===== src/rtl/key_entry_controller_if.sv =====
// Word hand-off bundle between the key entry controller and the game logic.
// The producer drives the live buffer contents and length plus the offer
// strobe; the consumer answers with word_ready.
interface key_entry_controller_if #(
    parameter int MAX_LEN = 8,
    parameter int LEN_W   = 4
);
    logic [5*MAX_LEN-1:0] cur_word;
    logic [LEN_W-1:0]     cur_len;
    logic                 word_valid;
    logic                 word_ready;

    modport master (
        output cur_word,
        output cur_len,
        output word_valid,
        input  word_ready
    );

    modport slave (
        input  cur_word,
        input  cur_len,
        input  word_valid,
        output word_ready
    );
endinterface


===== src/rtl/key_entry_controller.sv =====
// Key entry controller for the typing game.
// Latches each new make code onto the decoder port, samples the decoded
// letter one cycle later and edits a small word buffer (append, backspace,
// enter). A finished word is held on the bus with word_valid until the
// consumer takes it. Keys arriving while busy are dropped, never queued.
module key_entry_controller #(
    parameter int         MAX_LEN    = 8,
    parameter int         LEN_W      = 4,
    parameter logic [8:0] CODE_ENTER = 9'h5A,
    parameter logic [8:0] CODE_BKSP  = 9'h66
) (
    input  logic                   clk,
    input  logic                   rst,
    input  logic                   key_valid,
    input  logic [8:0]             last_change,
    output logic [8:0]             dec_code,
    input  logic [4:0]             dec_alpha,
    output logic                   overflow,
    output logic                   key_drop,
    key_entry_controller_if.master word_if
);

    localparam int IDX_W = (MAX_LEN > 1) ? $clog2(MAX_LEN) : 1;
    localparam logic [LEN_W-1:0] MAX_LEN_L = LEN_W'(MAX_LEN);

    typedef enum logic [1:0] {
        IDLE,
        DECODE,
        OFFER
    } state_t;

    state_t           state_reg;
    logic [4:0]       slot_reg [MAX_LEN];
    logic [LEN_W-1:0] len_reg;
    logic [8:0]       dec_code_reg;
    logic             valid_reg;
    logic             overflow_reg;
    logic             key_drop_reg;

    logic             is_letter;
    logic             len_full;
    logic             len_empty;
    logic [LEN_W-1:0] len_dec;
    logic [IDX_W-1:0] wr_idx;
    logic [IDX_W-1:0] bk_idx;

    // Decoder result classification and slot addressing for append/backspace.
    assign is_letter = (dec_alpha >= 5'd1) && (dec_alpha <= 5'd26);
    assign len_full  = (len_reg == MAX_LEN_L);
    assign len_empty = (len_reg == '0);
    assign len_dec   = len_reg - 1'b1;
    assign wr_idx    = len_reg[IDX_W-1:0];
    assign bk_idx    = len_dec[IDX_W-1:0];

    // Flatten the slot array onto the bus: slot i sits at bits [5i+4:5i].
    generate
        for (genvar gi = 0; gi < MAX_LEN; gi++) begin : g_pack
            assign word_if.cur_word[5*gi +: 5] = slot_reg[gi];
        end
    endgenerate

    assign word_if.cur_len    = len_reg;
    assign word_if.word_valid = valid_reg;
    assign dec_code           = dec_code_reg;
    assign overflow           = overflow_reg;
    assign key_drop           = key_drop_reg;

    // Control FSM: capture key, act on decoded result, hold word until taken.
    always_ff @(posedge clk) begin
        if (rst) begin
            state_reg    <= IDLE;
            dec_code_reg <= '0;
            len_reg      <= '0;
            valid_reg    <= 1'b0;
            overflow_reg <= 1'b0;
            key_drop_reg <= 1'b0;
            for (int i = 0; i < MAX_LEN; i++) begin
                slot_reg[i] <= '0;
            end
        end else begin
            overflow_reg <= 1'b0;
            key_drop_reg <= 1'b0;
            case (state_reg)
                IDLE: begin
                    if (key_valid) begin
                        dec_code_reg <= last_change;
                        state_reg    <= DECODE;
                    end
                end
                DECODE: begin
                    key_drop_reg <= key_valid;
                    state_reg    <= IDLE;
                    if (dec_code_reg == CODE_ENTER) begin
                        if (!len_empty) begin
                            state_reg <= OFFER;
                            valid_reg <= 1'b1;
                        end
                    end else if (dec_code_reg == CODE_BKSP) begin
                        if (!len_empty) begin
                            slot_reg[bk_idx] <= '0;
                            len_reg          <= len_dec;
                        end
                    end else if (is_letter) begin
                        if (!len_full) begin
                            slot_reg[wr_idx] <= dec_alpha;
                            len_reg          <= len_reg + 1'b1;
                        end else begin
                            overflow_reg <= 1'b1;
                        end
                    end
                end
                OFFER: begin
                    key_drop_reg <= key_valid;
                    if (word_if.word_ready) begin
                        valid_reg <= 1'b0;
                        len_reg   <= '0;
                        state_reg <= IDLE;
                        for (int i = 0; i < MAX_LEN; i++) begin
                            slot_reg[i] <= '0;
                        end
                    end
                end
                default: state_reg <= IDLE;
            endcase
        end
    end

endmodule


===== src/flat_wrapper.sv =====
// flat-port wrapper written by rule: the top's interface ports become plain ports
module key_entry_controller_flat 
#(
    parameter int         MAX_LEN    = 8,
    parameter int         LEN_W      = 4,
    parameter logic [8:0] CODE_ENTER = 9'h5A,
    parameter logic [8:0] CODE_BKSP  = 9'h66
)
  (clk, rst, key_valid, last_change, dec_code, dec_alpha, overflow, key_drop, word_if_cur_word, word_if_cur_len, word_if_word_valid, word_if_word_ready);
  key_entry_controller_if #(.MAX_LEN(MAX_LEN), .LEN_W(LEN_W)) word_if_i ();
  input  logic clk;
  input  logic rst;
  input  logic key_valid;
  input  logic [8:0] last_change;
  output logic [8:0] dec_code;
  input  logic [4:0] dec_alpha;
  output logic overflow;
  output logic key_drop;
  output wire logic [$bits(word_if_i.cur_word)-1:0] word_if_cur_word;
  output wire logic [$bits(word_if_i.cur_len)-1:0] word_if_cur_len;
  output wire logic [$bits(word_if_i.word_valid)-1:0] word_if_word_valid;
  input wire logic [$bits(word_if_i.word_ready)-1:0] word_if_word_ready;
  assign word_if_cur_word = word_if_i.cur_word;
  assign word_if_cur_len = word_if_i.cur_len;
  assign word_if_word_valid = word_if_i.word_valid;
  assign word_if_i.word_ready = word_if_word_ready;
  key_entry_controller #(.MAX_LEN(MAX_LEN), .LEN_W(LEN_W), .CODE_ENTER(CODE_ENTER), .CODE_BKSP(CODE_BKSP)) u_core (.clk(clk), .rst(rst), .key_valid(key_valid), .last_change(last_change), .dec_code(dec_code), .dec_alpha(dec_alpha), .overflow(overflow), .key_drop(key_drop), .word_if(word_if_i));
endmodule

===== config.mk =====
export PLATFORM = asap7
export DESIGN_NAME = key_entry_controller_flat
export DESIGN_NICKNAME = d
export VERILOG_FILES = /design/src/rtl/key_entry_controller_if.sv /design/src/rtl/key_entry_controller.sv /design/src/flat_wrapper.sv
export SDC_FILE = /design/constraint.sdc
export NUM_CORES = 1
export LEC_CHECK = 0
export ABC_AREA = 1
export BUFFER_PORTS_ARGS = -buffer_cell BUFx4_ASAP7_75t_R
export CORE_MARGIN = 3
export CORE_UTILIZATION = 43
export CORNER = WC
export CTS_CLUSTER_DIAMETER = 50
export DETAILED_ROUTE_END_ITERATION = 12
export PLACE_DENSITY = 0.78
export SYNTH_ARGS = -nofsm -noshare
export SYNTH_HDL_FRONTEND = slang
export SYNTH_SLANG_ARGS = --single-unit

===== constraint.sdc =====
# times in ps, capacitances in fF
create_clock -name clk -period 470 [get_ports clk]
set_input_delay 117.5 -clock clk [delete_from_list [all_inputs] [get_ports clk]]
set_output_delay 117.5 -clock clk [all_outputs]
set_load 5 [all_outputs]

===== asap7_excerpts/config.mk =====
# Excerpt of asap7/config.mk
# A value set with ?= is a default, which the design's own settings replace.
export DONT_USE_CELLS          = *x1p*_ASAP7* *xp*_ASAP7*
export DONT_USE_CELLS          += SDF* ICG*
export MIN_ROUTING_LAYER       ?= M2
export MIN_CLK_ROUTING_LAYER   ?= M4
export MAX_ROUTING_LAYER       ?= M7

===== asap7_excerpts/tech.lef =====
# Excerpt of asap7/lef/asap7_tech_1x_201209.lef
LAYER M1
  TYPE ROUTING ;
  DIRECTION VERTICAL ;
  PITCH 0.036 ;
  WIDTH 0.018 ;
END M1
LAYER M2
  TYPE ROUTING ;
  DIRECTION HORIZONTAL ;
  WIDTH 0.018 ;
  PITCH 0.045 0.036 ;
END M2
LAYER M3
  TYPE ROUTING ;
  DIRECTION VERTICAL ;
  PITCH 0.036 ;
  WIDTH 0.018 ;
END M3
LAYER M4
  TYPE ROUTING ;
  DIRECTION HORIZONTAL ;
  PITCH 0.048 ;
  WIDTH 0.024 ;
END M4
LAYER M5
  TYPE ROUTING ;
  DIRECTION VERTICAL ;
  PITCH 0.048 ;
  WIDTH 0.024 ;
END M5
LAYER M6
  TYPE ROUTING ;
  DIRECTION HORIZONTAL ;
  PITCH 0.064 ;
  WIDTH 0.032 ;
END M6
LAYER M7
  TYPE ROUTING ;
  DIRECTION VERTICAL ;
  PITCH 0.064 ;
  WIDTH 0.032 ;
  TYPE ROUTING ;
  DIRECTION VERTICAL ;
END M7
# Excerpt of asap7/lef/asap7sc7p5t_28_R_1x_220121a.lef
SITE asap7sc7p5t
  CLASS CORE ;
  SIZE 0.054 BY 0.270 ;
END asap7sc7p5t

===== asap7_excerpts/setRC.tcl =====
# Excerpt of asap7/setRC.tcl
# Resistance in kohm and capacitance in fF, per um of wire. Final timing uses extracted values instead.
set_layer_rc -layer M2 -resistance 4.62311E-02 -capacitance 1.84542E-01
set_layer_rc -layer M3 -resistance 3.63251E-02 -capacitance 1.53955E-01
set_layer_rc -layer M4 -resistance 2.03083E-02 -capacitance 1.89434E-01
set_layer_rc -layer M5 -resistance 1.93005E-02 -capacitance 1.71593E-01
set_layer_rc -layer M6 -resistance 1.18619E-02 -capacitance 1.76146E-01
set_layer_rc -layer M7 -resistance 1.25311E-02 -capacitance 1.47030E-01
set_wire_rc -signal -resistance 3.23151E-02 -capacitance 1.73323E-01
set_wire_rc -clock -resistance 5.13971E-02 -capacitance 1.44549E-01

===== asap7_excerpts/cells.lib =====
/* Parts of the Liberty data used for synthesis and timing (excerpt, values as in the source).
   Cells: for some kinds of gate, the type with the most instances after synthesis of run 1. Some
   cells of the worst setup path after layout of run 1 are included. Some of that path's arcs have
   their delay table, with only the index points near the path's slews and loads. Of an arc's
   conditions, only those that set its delay on the path are kept. Units and nominal conditions, the
   same in each file, are given once. Everything else is left out. */
/* asap7/lib/NLDM/asap7sc7p5t_AO_RVT_SS_nldm_211120.lib.gz */
library (asap7sc7p5t_AO_RVT_SS_nldm_211120) {
  delay_model : table_lookup;
  capacitive_load_unit (1,ff);
  leakage_power_unit : "1pW";
  time_unit : "1ps";
  voltage_unit : "1V";
  input_threshold_pct_fall : 50;
  input_threshold_pct_rise : 50;
  nom_temperature : 100;
  nom_voltage : 0.63;
  output_threshold_pct_fall : 50;
  output_threshold_pct_rise : 50;
  slew_lower_threshold_pct_fall : 10;
  slew_lower_threshold_pct_rise : 10;
  slew_upper_threshold_pct_fall : 90;
  slew_upper_threshold_pct_rise : 90;
  operating_conditions (PVT_0P63V_100C) {
    process : 1;
    temperature : 100;
    voltage : 0.63;
  }
  lu_table_template (delay_template_7x7_x1) {
    variable_1 : input_net_transition;
    variable_2 : total_output_net_capacitance;
  }
  cell (AOI211x1_ASAP7_75t_R) {
    area : 0.17496;
    pin (Y) {
      direction : output;
      function : "(!A1 * !B * !C) + (!A2 * !B * !C)";
      timing () {
        related_pin : "A1";
        timing_sense : negative_unate;
        timing_type : combinational;
        cell_rise (delay_template_7x7_x1) {
          index_1 ("20, 40, 80");
          index_2 ("0.72, 1.44");
          values ( \
            "23.2441, 30.1498", \
            "26.7323, 34.0069", \
            "30.9738, 39.3565" \
          );
        }
      }
    }
    pin (A1) {
      direction : input;
      capacitance : 0.760731;
    }
    pin (A2) {
      direction : input;
      capacitance : 0.842862;
    }
    pin (B) {
      direction : input;
      capacitance : 0.820116;
    }
    pin (C) {
      direction : input;
      capacitance : 0.904409;
    }
  }
}
/* asap7/lib/NLDM/asap7sc7p5t_INVBUF_RVT_SS_nldm_220122.lib.gz */
library (asap7sc7p5t_INVBUF_RVT_SS_nldm_211120) {
  lu_table_template (delay_template_7x7_x1) {
    variable_1 : input_net_transition;
    variable_2 : total_output_net_capacitance;
  }
  cell (BUFx6f_ASAP7_75t_R) {
    area : 0.1458;
    pin (Y) {
      direction : output;
      function : "A";
      timing () {
        related_pin : "A";
        timing_sense : positive_unate;
        timing_type : combinational;
        cell_rise (delay_template_7x7_x1) {
          index_1 ("40, 80, 160");
          index_2 ("5.76, 11.52, 23.04, 46.08");
          values ( \
            "36.4116, 43.1712, 55.8653, 80.8319", \
            "45.89, 52.7456, 65.4894, 90.5078", \
            "59.2984, 66.3618, 79.146, 104.113" \
          );
        }
      }
    }
    pin (A) {
      direction : input;
      capacitance : 1.11924;
    }
  }
  cell (INVx1_ASAP7_75t_R) {
    area : 0.04374;
    leakage_power () {
      value : 707.158;
    }
    pin (Y) {
      direction : output;
      function : "!A";
    }
    pin (A) {
      direction : input;
      capacitance : 0.578766;
    }
  }
}
/* asap7/lib/NLDM/asap7sc7p5t_OA_RVT_SS_nldm_211120.lib.gz */
library (asap7sc7p5t_OA_RVT_SS_nldm_211120) {
  lu_table_template (delay_template_7x7_x1) {
    variable_1 : input_net_transition;
    variable_2 : total_output_net_capacitance;
  }
  cell (OAI21x1_ASAP7_75t_R) {
    area : 0.11664;
    leakage_power () {
      value : 1909.21;
    }
    pin (Y) {
      direction : output;
      function : "(!A1 * !A2) + (!B)";
      timing () {
        related_pin : "B";
        timing_sense : negative_unate;
        timing_type : combinational;
        when : "(!A1 * A2)";
        cell_rise (delay_template_7x7_x1) {
          index_1 ("10, 20, 40");
          index_2 ("0.72, 1.44, 2.88");
          values ( \
            "10.0021, 12.4443, 17.2734", \
            "13.127, 16.0985, 20.9088", \
            "17.3281, 21.4782, 27.9025" \
          );
        }
      }
    }
    pin (A1) {
      direction : input;
      capacitance : 1.02824;
    }
    pin (A2) {
      direction : input;
      capacitance : 0.874367;
    }
    pin (B) {
      direction : input;
      capacitance : 1.16756;
    }
  }
}
/* asap7/lib/NLDM/asap7sc7p5t_SEQ_RVT_SS_nldm_220123.lib */
library (asap7sc7p5t_SEQ_RVT_SS_nldm_220123) {
  lu_table_template (delay_template_7x7) {
    variable_1 : input_net_transition;
    variable_2 : total_output_net_capacitance;
  }
  cell (DFFHQNx1_ASAP7_75t_R) {
    area : 0.2916;
    leakage_power () {
      value : 3148.24;
    }
    pin (QN) {
      direction : output;
      function : "IQN";
      timing () {
        related_pin : "CLK";
        timing_sense : non_unate;
        timing_type : rising_edge;
        cell_fall (delay_template_7x7) {
          index_1 ("40, 80");
          index_2 ("0.72, 1.44, 2.88");
          values ( \
            "81.2066, 89.5065, 102.591", \
            "91.8459, 100.137, 113.216" \
          );
        }
      }
    }
    pin (CLK) {
      direction : input;
      capacitance : 0.446638;
    }
    pin (D) {
      direction : input;
      capacitance : 0.524726;
    }
    ff (IQN,IQNN) {
      clocked_on : "CLK";
      next_state : "!D";
    }
  }
}
/* asap7/lib/NLDM/asap7sc7p5t_SIMPLE_RVT_SS_nldm_211120.lib.gz */
library (asap7sc7p5t_SIMPLE_RVT_SS_nldm_211120) {
  lu_table_template (delay_template_7x7_x1) {
    variable_1 : input_net_transition;
    variable_2 : total_output_net_capacitance;
  }
  cell (NAND2x1_ASAP7_75t_R) {
    area : 0.08748;
    pin (Y) {
      direction : output;
      function : "(!A) + (!B)";
      timing () {
        related_pin : "B";
        timing_sense : negative_unate;
        timing_type : combinational;
        cell_rise (delay_template_7x7_x1) {
          index_1 ("10, 20");
          index_2 ("0.72, 1.44");
          values ( \
            "13.9611, 18.9133", \
            "17.548, 22.3197" \
          );
        }
      }
    }
    pin (A) {
      direction : input;
      capacitance : 0.924899;
    }
    pin (B) {
      direction : input;
      capacitance : 0.924444;
    }
  }
  cell (NOR3x1_ASAP7_75t_R) {
    area : 0.16038;
    pin (Y) {
      direction : output;
      function : "(!A * !B * !C)";
      timing () {
        related_pin : "C";
        timing_sense : negative_unate;
        timing_type : combinational;
        cell_rise (delay_template_7x7_x1) {
          index_1 ("10, 20");
          index_2 ("0.72, 1.44, 2.88");
          values ( \
            "19.291, 23.9833, 33.2645", \
            "21.8803, 26.598, 35.8702" \
          );
        }
      }
    }
    pin (A) {
      direction : input;
      capacitance : 1.23665;
    }
    pin (B) {
      direction : input;
      capacitance : 1.19875;
    }
    pin (C) {
      direction : input;
      capacitance : 1.15363;
    }
  }
}

==> Yosys cells after proc, flatten, opt, wreduce, memory -nomap -nowiden <==
Memories as Yosys holds them, arrays and structs flattened.
Index checks and enable logic that the tools add are counted.
{ "op_classes": {"n_bitwise": 11, "n_addsub": 2, "muxes": 50, "order_cmp": 2, "eq_ne": 13, "reduce_logical": 13} }
{ "op_table": {"columns": ["operator", "count"], "rows": [
  ["$mux W5", 10],
  ["$mux W1", 25],
  ["$mux W4", 6],
  ["$eq A9 B7 Y1 const B", 2],
  ["$reduce_or A5 Y1", 3],
  ["$mux W2", 4],
  ["$ne A2 B2 Y1 const B", 4],
  ["$or A1 B1 Y1", 8],
  ["$pmux W4 S2", 1],
  ["$mux W3", 2],
  ["$ne A3 B3 Y1 const B", 2],
  ["$pmux W2 S3", 1],
  ["$reduce_and A6 Y1", 1],
  ["$ge A5 B1 Y1 const B", 1],
  ["$le A5 B5 Y1 const B", 1],
  ["$add A4 B1 Y4 const B", 1],
  ["$eq A4 B4 Y1 const B", 1],
  ["$logic_not A4 Y1", 1],
  ["$reduce_and A2 Y1", 2],
  ["$reduce_and A4 Y1", 1],
  ["$reduce_or A2 Y1", 2],
  ["$sub A4 B1 Y4 const B", 1],
  ["$ne A3 B1 Y1 const B", 1],
  ["$not A1 Y1", 3],
  ["other kinds (7)", 7]
]} }
{ "word_totals": {"memories": 1, "ram_bits": 40, "in_bits": 18, "wordCells": 98, "ff_bits": 18, "output_inout_bits": 56} }
{ "memory_table": {"columns": ["name", "words", "width", "read_ports", "rd_clocked_by_memory_dff", "wr", "line", "rtl"], "rows": [
  ["u_core.slot_reg", 8, 5, 8, 0, 8, "key_entry_controller.sv:33", "logic [4:0] slot_reg [MAX_LEN];"]
]} }

==> Logic depth before layout (Yosys ltp) <==
Gate-level depths: netlist of run 1.
{ "depth": {"word_depth": 10, "ltp_mapped": 11, "ltp_nobuf": 11} }

==> Worst setup path after synthesis of run 1 <==
No wires, ideal clock.
{ "synth_timing": {"path_type": "reg-to-reg", "from": "reg u_core.dec_code_reg[2] (netlist: u_core.dec_code[2])", "to": "mem u_core.slot_reg[0][0]", "synth_period_minus_slack_ps": 492.1, "setup_time_ps": 29.8, "n_path_buf": 0, "stages_incl_launch_ff": 11, "setup_slack_ps": -22.1, "arrival_ps": 462.2, "t_required_ps": 440.2, "path_cell_list": "DFFHQNx1 > INVx4 > NAND3x1 > NOR2x1 > NAND2x2 > NAND3x2 > OAI21x1 > OAI21x1 > NOR2x2 > NAND3x1 > OAI21x1"} }
{ "synth_rtl": {"columns": ["element", "line", "rtl"], "rows": [
  ["start: declaration", "key_entry_controller.sv:35", "logic [8:0] dec_code_reg;"],
  ["start signal: assignment", "key_entry_controller.sv:86", "dec_code_reg <= last_change;"],
  ["end: declaration", "key_entry_controller.sv:33", null]
]} }

==> Cells and area after synthesis of run 1, for the excerpt's cell types <==
{ "synth_cell_usage": {"columns": ["cell_type", "count", "total_area_um2"], "rows": [
  ["INVx1", 73, 3.193],
  ["DFFHQNx1", 58, 16.913],
  ["OAI21x1", 56, 6.532],
  ["NAND2x1", 25, 2.187],
  ["NOR3x1", 4, 0.642],
  ["BUFx6f", 2, 0.292],
  ["AOI211x1", 1, 0.175],
  ["types not in the excerpt (24)", 148, 18.487],
  ["all cells", 367, 48.420]
]} }

==> Worst setup path after layout of run 1, arc by arc <==
Extracted parasitics: loads include the wires, and delays are computed at the effective capacitance, not at the whole load.
{ "layout_path_start": {"path_type": "reg-to-reg", "launch_clock_arrival_ps": 92.8} }
{ "layout_path_arcs": {"columns": ["cell_type", "pins", "edge_in_out", "wire_delay_in_ps", "in_slew_ps", "fanout", "load_cap_fF", "arc_delay_ps"], "rows": [
  ["DFFHQNx1", "CLK->QN", "rise->fall", 0.0, 46.7, 2, 1.86, 95.1],
  ["BUFx3", "A->Y", "fall->fall", 0.1, 45.3, 1, 1.11, 37.6],
  ["NAND2x1", "B->Y", "fall->rise", 0.1, 12.3, 1, 1.43, 19.6],
  ["NOR3x1", "C->Y", "rise->fall", 0.2, 39.7, 3, 2.60, 38.4],
  ["AOI211x1", "A1->Y", "fall->rise", 0.2, 43.3, 1, 1.22, 32.2],
  ["BUFx6f", "A->Y", "rise->rise", 0.1, 42.2, 7, 8.64, 39.8],
  ["AOI21x1", "A1->Y", "rise->fall", 1.1, 28.5, 2, 1.91, 24.0],
  ["BUFx2", "A->Y", "fall->fall", 0.1, 35.3, 1, 1.36, 38.0],
  ["NOR3x1", "C->Y", "fall->rise", 0.1, 14.8, 2, 2.65, 32.9],
  ["BUFx6f", "A->Y", "rise->rise", 0.2, 54.1, 10, 18.47, 52.9],
  ["NAND3x1", "C->Y", "rise->fall", 3.2, 54.2, 1, 1.31, 24.7],
  ["OAI21x1", "B->Y", "fall->rise", 0.1, 23.1, 1, 0.70, 13.7]
]} }
{ "layout_capture": {"arrival_ps": 547.0, "t_required_ps": 539.2, "setup_slack_ps": -7.8} }

==> PnR_summary.wiki, run 1 <==
{| class="wikitable"
! Metric !! Value
|-
| Final-stage net count || 494
|-
| Clock network fraction of design power || 36.3%
|-
| Clock tree from TritonCTS || built
|-
| Largest family of logic cells by synthesized area || simple AND/OR/NAND/NOR gates
|-
| Total die area || 276 um^2
|-
| Gate count of the mapped netlist || 367
|-
| RSZ-0062 raised after global routing || yes
|-
| Hold Path Depth || 2
|-
| Required time of the critical path || 539 ps
|-
| Tmin final || 478 ps
|-
| # hold bufs at CTS || 0
|-
| Sequential element share of the synthesized area || 34.9%
|-
| Post-synthesis xor/xnor area fraction || 0.994%
|-
| Number of buffers added on ports || 73
|-
| Overall track demand over capacity in global routing || 4.48%
|-
| Library cell occupying the most area in the post-synthesis netlist || DFFHQNx1_ASAP7_75t_R
|-
| Area growth syn-to-layout || 32.6%
|-
| Slack of the critical path || -7.76 ps
|-
| Result of the run || finished with violations
|-
| GP Congestion || 0.526
|-
| Pwr Density || 4280 nW/um^2
|-
| Syn Std Cell Area || 48.4 um^2
|-
| Dominant cells by area after synthesis || DFFHQNx1_ASAP7_75t_R, NAND3x1_ASAP7_75t_R, OAI21x1_ASAP7_75t_R
|-
| Final instance count without filler cells || 556
|-
| Count of cell types in the netlist || 31
|-
| Worst-path cell chain || BUFx3 -> NAND2x1 -> NOR3x1 -> AOI211x1 -> BUFx6f -> AOI21x1 -> BUFx2 -> NOR3x1 -> BUFx6f -> NAND3x1 -> OAI21x1
|-
| Slew headroom || 46.9%
|-
| Average via count per standard cell || 5.73
|-
| Clock latency reported for the late side of the worst-skew pair || 95 ps
|-
| Max reg flops || 40
|-
| Net load switching power || 0.0789 mW
|-
| Failing checks || setup timing
|-
| Estimated wirelength of the detail-placed design || 832 um
|-
| Final period util || 102%
|-
| Highest Clock Rate || 2090 MHz
|-
| Final WL || 1030 um
|-
| Vias in the first global route || 3212
|-
| Share of the synthesized area in compound gates (AO/OA/AOI/OAI) || 20.0%
|-
| Worst hold path class || in -> reg
|-
| Post-synthesis adder-cell area fraction || 0%
|-
| Depth of the worst register-to-register path || 11
|-
| Final count of hold timing violations || 0
|-
| Fraction of layout cells with a size suffix above 1 || 41.9%
|-
| Number of warning messages in the yosys log || 1
|-
| Mapped Nets || 385
|-
| Total via count after detailed routing || 3185
|-
| Pin count of the biggest net entering global routing || 21
|-
| Wire length per cell || 1.86 um
|-
| Seq cells post-synth || 58
|-
| Final max-slew violation count || 0
|-
| Root buf cell || BUFx2_ASAP7_75t_R
|-
| Max stage delay cell, worst path || DFFHQNx1_ASAP7_75t_R
|-
| Worst Path Arrival || 547 ps
|-
| Total internal power || 0.195 mW
|-
| H-tree Lvls || 3
|-
| Core Area || 109 um^2
|-
| Number of sinks driven by the clock tree || 58
|-
| Pleak || 970 nW
|-
| Residual antenna-violating net count after detailed routing || 0
|-
| Boundary pin count || 74
|-
| Clock transition at the registers of the reported paths || 47 ps
|-
| First-pass GRT wire length || 1610 um
|-
| Register share of total power || 43.1%
|-
| Placed cell count || 521
|-
| Worst hold-check slack || 45.5 ps
|-
| Tightest Pin Transition || 170 ps
|-
| Portion of total power attributed to combinational logic || 20.6%
|-
| Count of max-cap constraint violations || 0
|-
| Final setup skew || 9.37 ps
|-
| Number of inserted diodes || 0
|-
| Switching part of the total power || 28.7%
|-
| Number of core rows || 38
|-
| Height of the die || 16.6 um
|-
| Remaining global-route overflow || 0
|-
| Number of clock buffers inserted by TritonCTS || 9
|-
| Worst setup EP type || flip-flop
|-
| Critical Path Source Type || flip-flop
|-
| Final setup violation count || 37
|-
| Critical path class || reg -> reg
|-
| Finished Core Util || 59.1%
|-
| Synth top area share || 34.9%
|-
| Effective utilization at floorplan || 44.6%
|-
| Worst IR drop on VDD || 3.15 mV
|-
| Synthesized area per cell || 0.132 um^2
|-
| Synthesized-area fraction occupied by and/or/nand/nor cells || 31.8%
|-
| Deepest clock path buffer count || 2
|-
| Number of design-rule violations left by the first detailed-router iteration || 41
|-
| DRC Markers || 0
|-
| Delay contributed by the slowest stage of the critical path || 95 ps
|-
| Horizontal die dimension || 16.6 um
|-
| Detailed Routing Iterations Pass 1 || 4
|-
| Fillers || 529
|-
| Critical path fanouts, max || 10
|}
## worst max-delay path, delay by kind of cell (launching register included)
kind | cells | cell delay (ps)
AOI/OAI and AO/OA | 3 | 70
buffers and inverters | 4 | 168
DFF | 1 | 95
and+or+nand+nor | 4 | 116
## layer usage
layer,track usage (%),wire length (um)
M6,0,0
M4,3.59,144
M2,8.13,350
M5,1.69,40
M7,0,0
M3,8.60,498
## synthesized netlist by cell type (all sizes together)
cell,instances
INV,80
DFFHQN,58
OAI21,56
NAND3,46
NAND2,32
BUF,26
NOR2,16
OA211,10
AND2,8
AND3,7
AOI21,6
NOR3,6
OA21,5
XOR2,3
AND4,2
AO21,2
AO22,1
AOI211,1
AOI22,1
OAI22,1
## final cells by class
| class | count | area (um^2) | area share, % |
|---|---|---|---|
| inverter | 80 | 3.70 | 5.77 |
| multi-input combinational | 203 | 26.8 | 41.7 |
| timing repair buffer | 124 | 12.7 | 19.8 |
| tap | 76 | 2.22 | 3.45 |
| clock inverter | 2 | 0.146 | 0.227 |
| sequential | 58 | 16.9 | 26.3 |
| clock buffer | 13 | 1.76 | 2.75 |
## power by group through the flow
stage / Sequential [mW] / Clock, mW / Combinational (mW)
2_1_floorplan: 0.123 / 0 / 0.0368
3_3_place_gp: 0.123 / 0 / 0.0461
3_5_place_dp: 0.123 / 0 / 0.0466
4_1_cts: 0.119 / 0.100 / 0.0523
5_1_grt: 0.119 / 0.104 / 0.0592
6_report: 0.118 / 0.0999 / 0.0566
## final timing paths
kind / start / to / slack [ps]
worst max-delay path: u_core.dec_code[5] / u_core.slot_reg[0][2] / -8
worst min-delay path: rst / u_core.word_if.cur_len[3] / 45
worst max register to register: u_core.dec_code[5] / u_core.slot_reg[0][2] / -8
worst min register to register: u_core.slot_reg[7][1] / u_core.slot_reg[7][1] / 75
## logic make-up after synthesis
kind of cell	after synthesis
and+or+nand+nor	117
buffers and inverters	106
AOI/OAI and AO/OA	83
DFF	58
xor gates and xnor gates	3
## metrics by stage
| stage | setup TNS [ps] | setup WS (ps) | total power, mW | cell area (um^2) |
|---|---|---|---|---|
| finish | -140 | -7.76 | 0.275 | 64.2 |
| global route | -1125 | -34.2 | 0.282 | 64.2 |
| CTS | -222 | -9.79 | 0.271 | 62.4 |
| detailed placement | -2304 | -61.8 | 0.170 | 58.7 |
| global placement | -1966 | -52.3 | 0.169 | 58.7 |
| floorplan | -757 | -18.9 | 0.160 | 48.4 |
## timing repair
action / 4_1_cts / 5_1_grt
setup buffers: 10 / 6
endpoints found under the setup margin: 40 / 41
pin swaps: 17 / 9
resized for setup: 11 / 14
cloned: 2 / 2
## cells in the final DEF (no fill, tap or decap), types with 2 or more instances in the layout
| cell type | Yosys | routed |
|---|---|---|
| BUFx4_ASAP7_75t_R | 0 | 73 |
| BUFx24_ASAP7_75t_R | 0 | 2 |
| INVx1_ASAP7_75t_R | 73 | 71 |
| AND3x1_ASAP7_75t_R | 7 | 7 |
| NAND3x2_ASAP7_75t_R | 1 | 10 |
| BUFx6f_ASAP7_75t_R | 2 | 18 |
| BUFx3_ASAP7_75t_R | 4 | 6 |
| INVx3_ASAP7_75t_R | 3 | 5 |
| AOI21x1_ASAP7_75t_R | 6 | 6 |
| NOR2x2_ASAP7_75t_R | 7 | 7 |
| BUFx4f_ASAP7_75t_R | 0 | 2 |
| NAND2x1_ASAP7_75t_R | 25 | 24 |
| AND2x4_ASAP7_75t_R | 2 | 2 |
| NAND2x2_ASAP7_75t_R | 7 | 8 |
| XOR2x2_ASAP7_75t_R | 3 | 3 |
| BUFx2_ASAP7_75t_R | 19 | 35 |
| OA21x2_ASAP7_75t_R | 5 | 5 |
| INVx2_ASAP7_75t_R | 3 | 5 |
| OA211x2_ASAP7_75t_R | 10 | 10 |
| OAI21x1_ASAP7_75t_R | 56 | 56 |
| NAND3x1_ASAP7_75t_R | 45 | 36 |
| AND2x2_ASAP7_75t_R | 6 | 6 |
| NOR2x1_ASAP7_75t_R | 9 | 9 |
| NOR3x1_ASAP7_75t_R | 4 | 4 |
| AO21x1_ASAP7_75t_R | 2 | 2 |
| AND4x1_ASAP7_75t_R | 2 | 2 |
| DFFHQNx1_ASAP7_75t_R | 58 | 58 |
| NOR3x2_ASAP7_75t_R | 2 | 2 |
Note: power is estimated with default switching activity, not from simulation.
==> run 2: changes to the inputs <==
--- a/config.mk
+++ b/config.mk
@@ -12,7 +12,7 @@
 export CORNER = WC
 export CTS_CLUSTER_DIAMETER = 50
 export DETAILED_ROUTE_END_ITERATION = 12
-export PLACE_DENSITY = 0.78
+export PLACE_DENSITY = 0.76
 export SYNTH_ARGS = -nofsm -noshare
 export SYNTH_HDL_FRONTEND = slang
 export SYNTH_SLANG_ARGS = --single-unit
==> constraint.sdc (replaced) <==
# times in ps, capacitances in fF
create_clock -name clk -period 558 [get_ports clk]
set_input_delay 139.5 -clock clk [delete_from_list [all_inputs] [get_ports clk]]
set_output_delay 139.5 -clock clk [all_outputs]
set_load 5 [all_outputs]
==> PnR_summary.wiki, run 2 (synthesis results as in run 1) <==
{| class="wikitable"
! Metric !! Value
|-
| Slack of the critical path || 30.7 ps
|-
| Root buf cell || BUFx2_ASAP7_75t_R
|-
| Detailed Routing Iterations Pass 1 || 2
|-
| Final count of hold timing violations || 0
|-
| Number of core rows || 38
|-
| Number of inserted diodes || 0
|-
| Critical path class || reg -> reg
|-
| Wire length per cell || 1.86 um
|-
| Routed length on M4 || 127 um
|-
| Number of clock buffers inserted by TritonCTS || 9
|-
| Final setup skew || 8.54 ps
|-
| Worst slack at placement || -0.158 ps
|-
| Wl on M2 || 343 um
|-
| Cell area after placement || 56.9 um^2
|-
| Number of buffers added on ports || 73
|-
| Tmin final || 527 ps
|-
| Effective utilization at floorplan || 44.6%
|-
| Critical Path Source Type || flip-flop
|-
| Routed wire length on M3 || 442 um
|-
| Highest Clock Rate || 1900 MHz
|-
| Commonest cells after routing, fill and taps aside || INVx1_ASAP7_75t_R, BUFx4_ASAP7_75t_R, DFFHQNx1_ASAP7_75t_R
|-
| Worst hold-check slack || 67.8 ps
|-
| Final-stage net count || 454
|-
| Max reg flops || 40
|-
| Total die area || 276 um^2
|-
| Worst setup EP type || flip-flop
|-
| PnR Total Power || 0.198 mW
|-
| Final setup violation count || 0
|-
| Fraction of layout cells with a size suffix above 1 || 34.0%
|-
| Deepest clock path buffer count || 2
|-
| GP Congestion || 0.527
|-
| Horizontal die dimension || 16.6 um
|-
| Worst IR drop on VDD || 1.31 mV
|-
| RSZ-0062 raised after global routing || no
|-
| Pleak || 841 nW
|-
| Clock transition at the registers of the reported paths || 45 ps
|-
| # hold bufs at CTS || 0
|-
| Critical path fanouts, max || 10
|-
| Core Area || 109 um^2
|-
| DRC Markers || 0
|-
| Clock tree from TritonCTS || built
|-
| Remaining global-route overflow || 0
|-
| Final design area excluding fillers || 58.3 um^2
|-
| Total via count after detailed routing || 3065
|-
| Final max-slew violation count || 0
|-
| Pin count of the biggest net entering global routing || 21
|-
| Final instance count without filler cells || 517
|-
| Result of the run || finished clean
|-
| Placed cell count || 501
|-
| Estimated wirelength of the detail-placed design || 813 um
|-
| Required time of the critical path || 626 ps
|-
| Final period util || 94.5%
|-
| Number of design-rule violations left by the first detailed-router iteration || 27
|-
| Worst Path Arrival || 595 ps
|-
| Area growth syn-to-layout || 20.4%
|-
| Slew headroom || 28.0%
|-
| Worst hold path class || in -> reg
|-
| Number of sinks driven by the clock tree || 58
|-
| H-tree Lvls || 3
|-
| Residual antenna-violating net count after detailed routing || 0
|-
| Post-Route Setup TNS || 0 ps
|-
| Pwr Density || 3390 nW/um^2
|-
| Final WL || 960 um
|-
| Finished Core Util || 53.7%
|-
| Clock latency reported for the late side of the worst-skew pair || 93 ps
|-
| Overall track demand over capacity in global routing || 4.28%
|-
| Setup bufs post-CTS || 0
|-
| Count of max-cap constraint violations || 0
|-
| Vias in the first global route || 3028
|-
| Boundary pin count || 74
|-
| Tightest Pin Transition || 231 ps
|-
| First-pass GRT wire length || 1520 um
|-
| Average via count per standard cell || 5.93
|-
| Fillers || 549
|-
| Resized cells post-CTS || 0
|-
| Height of the die || 16.6 um
|}
==> run 2: power breakdown <==
group / internal, mW / switching, mW
Combinational: 0.0124 / 0.0240
Sequential: 0.0981 / 0.00174
Clock: 0.0260 / 0.0347
Total: 0.137 / 0.0604
==> run 2: worst max-delay path, cell delays in order (launching register included) <==
cell and delay [ps]:
DFFHQNx1_ASAP7_75t_R 112, INVx4_ASAP7_75t_R 22, NAND3x1_ASAP7_75t_R 40, NOR2x1_ASAP7_75t_R 38
NAND2x2_ASAP7_75t_R 49, NAND3x2_ASAP7_75t_R 38, OAI21x1_ASAP7_75t_R 28, OAI21x1_ASAP7_75t_R 49
NOR2x2_ASAP7_75t_R 71, NAND3x1_ASAP7_75t_R 31, OAI21x1_ASAP7_75t_R 17
==> run 2: routing by layer <==
| layer | vias up | share of wire, % | global-route usage (%) |
|---|---|---|---|
| M7 | - | 0 | 0 |
| M6 | 0 | 0 | 0 |
| M5 | 0 | 4.8 | 1.67 |
| M1 | 1293 | - | - |
| M4 | 48 | 13 | 3.25 |
| M3 | 137 | 46 | 8.18 |
| M2 | 1587 | 36 | 7.90 |
==> run 2: final timing paths <==
kind / slack, ps / start / depth (start not counted) / to
setup / recovery: 31 / u_core.dec_code[2] / 10 / u_core.slot_reg[5][4]
hold / removal: 68 / rst / 2 / u_core.word_if.cur_len[3]
hold reg to reg: 75 / u_core.slot_reg[5][0] / 1 / u_core.slot_reg[5][0]
setup reg to reg: 31 / u_core.dec_code[2] / 10 / u_core.slot_reg[5][4]
==> run 2: area by class of cell <==
cell class | count | area (um^2) | share of cell area (%)
inverter | 80 | 3.67 | 6.30
clock buffer | 15 | 1.27 | 2.18
sequential | 58 | 16.9 | 29.0
multi-input combinational | 203 | 25.5 | 43.8
tap | 76 | 2.22 | 3.80
timing repair buffer | 84 | 8.60 | 14.8
clock inverter | 1 | 0.0729 | 0.125
==> run 3: changes to the inputs <==
--- a/config.mk
+++ b/config.mk
@@ -5,14 +5,15 @@
 export SDC_FILE = /design/constraint.sdc
 export NUM_CORES = 1
 export LEC_CHECK = 0
-export ABC_AREA = 1
 export BUFFER_PORTS_ARGS = -buffer_cell BUFx4_ASAP7_75t_R
+export CELL_PAD_IN_SITES_DETAIL_PLACEMENT = 2
+export CELL_PAD_IN_SITES_GLOBAL_PLACEMENT = 2
 export CORE_MARGIN = 3
-export CORE_UTILIZATION = 43
+export CORE_UTILIZATION = 37
 export CORNER = WC
 export CTS_CLUSTER_DIAMETER = 50
 export DETAILED_ROUTE_END_ITERATION = 12
-export PLACE_DENSITY = 0.76
+export PLACE_DENSITY = 0.95
 export SYNTH_ARGS = -nofsm -noshare
 export SYNTH_HDL_FRONTEND = slang
 export SYNTH_SLANG_ARGS = --single-unit
==> PnR_summary.wiki, run 3 <==
{| class="wikitable"
! Metric !! Value
|-
| Result of the run || finished clean
|-
| Final setup violation count || 0
|-
| Setup bufs post-CTS || 0
|-
| Async SR Flop Fraction || 0%
|-
| Remaining global-route overflow || 0
|-
| Total die area || 296 um^2
|-
| Library cell occupying the most area in the post-synthesis netlist || DFFHQNx1_ASAP7_75t_R
|-
| Commonest cells after routing, fill and taps aside || BUFx4_ASAP7_75t_R, INVx1_ASAP7_75t_R, DFFHQNx1_ASAP7_75t_R
|-
| Clock tree from TritonCTS || built
|-
| Core Area || 121 um^2
|-
| RSZ-0062 raised after global routing || no
|-
| Synthesized area per cell || 0.119 um^2
|-
| Beginning of the worst register-to-register path || u_core.dec_code[1]
|-
| Seq cells post-synth || 58
|-
| Number of buffers added on ports || 73
|-
| Worst hold path class || in -> reg
|-
| Final setup skew || 6.17 ps
|-
| Worst hold-check slack || 87.6 ps
|-
| Final period util || 92.2%
|-
| Required time of the critical path || 419 ps
|-
| First-pass GRT wire length || 1930 um
|-
| Number of inserted diodes || 0
|-
| Worst IR drop on VDD || 1.53 mV
|-
| Final max-slew violation count || 0
|-
| Tmin final || 514 ps
|-
| Critical path class || reg -> out
|-
| Clock latency reported for the late side of the worst-skew pair || 89 ps
|-
| Pin count of the biggest net entering global routing || 20
|-
| Dominant cells by area after synthesis || DFFHQNx1_ASAP7_75t_R, AND3x1_ASAP7_75t_R, AND2x2_ASAP7_75t_R
|-
| Worst reg-to-reg setup slack || 63 ps
|-
| Final instance count without filler cells || 548
|-
| Number of sinks driven by the clock tree || 58
|-
| Delay contributed by the slowest stage of the critical path || 114 ps
|-
| CP delay by family, top || buffers and inverters
|-
| DRC Markers || 0
|-
| Area growth syn-to-layout || 22.6%
|-
| Destination of the worst register-to-register timing path || u_core.slot_reg[3][3]
|-
| Detailed Routing Iterations Pass 1 || 3
|-
| Leading cell type in the layout, fill and taps excluded || BUFx4_ASAP7_75t_R
|-
| Critical Path Source Type || flip-flop
|-
| Horizontal die dimension || 17.2 um
|-
| Pleak || 887 nW
|-
| Count of max-cap constraint violations || 0
|-
| Average via count per standard cell || 6.49
|-
| # hold bufs at CTS || 0
|-
| CP Depth || 2
|-
| Worst-path cell chain || INVx1 -> BUFx4
|-
| Tightest Pin Transition || 244 ps
|-
| Overall track demand over capacity in global routing || 5.07%
|-
| Hold Path Depth || 2
|-
| Critical path fanouts, max || 11
|-
| Launching instance or port of the critical path || u_core.word_if.cur_len[0]
|-
| Worst setup path end || word_if_cur_len[0]
|-
| Cell area after placement || 55.6 um^2
|-
| Total via count after detailed routing || 3558
|-
| Number of warning messages in the yosys log || 1
|-
| Max reg flops || 40
|-
| Wire length per cell || 2.31 um
|-
| Gate count of the mapped netlist || 390
|-
| Highest Clock Rate || 1940 MHz
|-
| Resized cells post-CTS || 0
|-
| Estimated wirelength of the detail-placed design || 1050 um
|-
| Fraction of layout cells with a size suffix above 1 || 40.8%
|-
| Synth top area share || 36.3%
|-
| Count of cell types in the netlist || 35
|-
| Boundary pin count || 74
|-
| Mapped Nets || 408
|-
| Worst setup EP type || output pin
|-
| Worst Path Arrival || 375 ps
|-
| Number of core rows || 40
|-
| Effective utilization at floorplan || 38.6%
|-
| Number of design-rule violations left by the first detailed-router iteration || 93
|-
| Fillers || 781
|-
| Final-stage net count || 482
|-
| Root buf cell || BUFx4_ASAP7_75t_R
|-
| Commonest cells post-synth || INVx1_ASAP7_75t_R, DFFHQNx1_ASAP7_75t_R, AND3x1_ASAP7_75t_R
|-
| H-tree Lvls || 3
|-
| Combined buffer and inverter count along the critical path || 2
|-
| Post-Route Setup TNS || 0 ps
|-
| PnR Total Power || 0.207 mW
|-
| Final count of hold timing violations || 0
|-
| Placed cell count || 533
|-
| Residual antenna-violating net count after detailed routing || 0
|-
| Vias in the first global route || 3594
|-
| Deepest clock path buffer count || 2
|-
| Slew headroom || 23.6%
|-
| Height of the die || 17.2 um
|-
| Sequential element share of the synthesized area || 36.3%
|-
| Cell with the most instances after synthesis || INVx1_ASAP7_75t_R
|-
| Clock transition at the registers of the reported paths || 30 ps
|-
| Worst slack at placement || -30.0 ps
|-
| GP Congestion || 0.540
|-
| Slack of the critical path || 43.6 ps
|-
| Post-synth top flop || DFFHQNx1_ASAP7_75t_R
|-
| Final design area excluding fillers || 57.1 um^2
|-
| Syn Std Cell Area || 46.6 um^2
|-
| Depth of the worst register-to-register path || 7
|-
| Final WL || 1260 um
|-
| Number of clock buffers inserted by TritonCTS || 9
|-
| Finished Core Util || 47.3%
|-
| Max stage delay cell, worst path || DFFHQNx1_ASAP7_75t_R
|-
| Pwr Density || 3620 nW/um^2
|}
-- run 3: kinds of logic after synthesis --
family,share of synthesized area (%)
DFF,36.3
buffers and inverters,12.0
xor gates and xnor gates,1.41
and+or+nand+nor,30.3
AOI/OAI and AO/OA,19.9
-- run 3: final cells by class --
class,count,area [um^2],area share (%)
Timing Repair Buffer,98,9.62,16.9
Multi-Input combinational cell,237,24.1,42.3
Inverter,60,2.62,4.60
Clock buffer,13,1.30,2.27
Tap cell,80,2.33,4.09
Clock inverter,2,0.146,0.255
Sequential cell,58,16.9,29.6
-- run 3: worst min-delay path by stage --
stage / start / end / slack, ps
final: key_valid / u_core.key_drop / 88
after global routing: key_valid / u_core.key_drop / 82
after CTS: key_valid / u_core.key_drop / 83
after detailed placement: u_core.slot_reg[7][1] / u_core.slot_reg[7][1] / 96
after global placement: u_core.slot_reg[7][2] / u_core.slot_reg[7][2] / 95
after floorplan: u_core.word_if.word_valid / u_core.word_if.word_valid / 99
-- run 3: worst register-to-register path, delay by kind of cell (launching register included) --
| kind | cells | stage delay [ps] |
|---|---|---|
| DFF | 1 | 94 |
| and+or+nand+nor | 3 | 235 |
| buffers and inverters | 2 | 73 |
| AOI/OAI and AO/OA | 2 | 86 |
-- run 3: layer usage --
layer,track usage (%),up-vias,routed length [um]
M6,0,0,0
M2,9.22,1913,428
M5,1.61,0,48
M4,3.56,51,158
M7,0,-,0
M1,-,1442,-
M3,10.4,152,629
-- run 3: where the power goes --
group	switching [mW]	leakage [nW]	internal [mW]	total, mW
Combinational	0.0200	715	0.0164	0.0371
Sequential	0.00272	150	0.101	0.104
Clock	0.0344	22.6	0.0315	0.0660
Total	0.0571	887	0.149	0.207
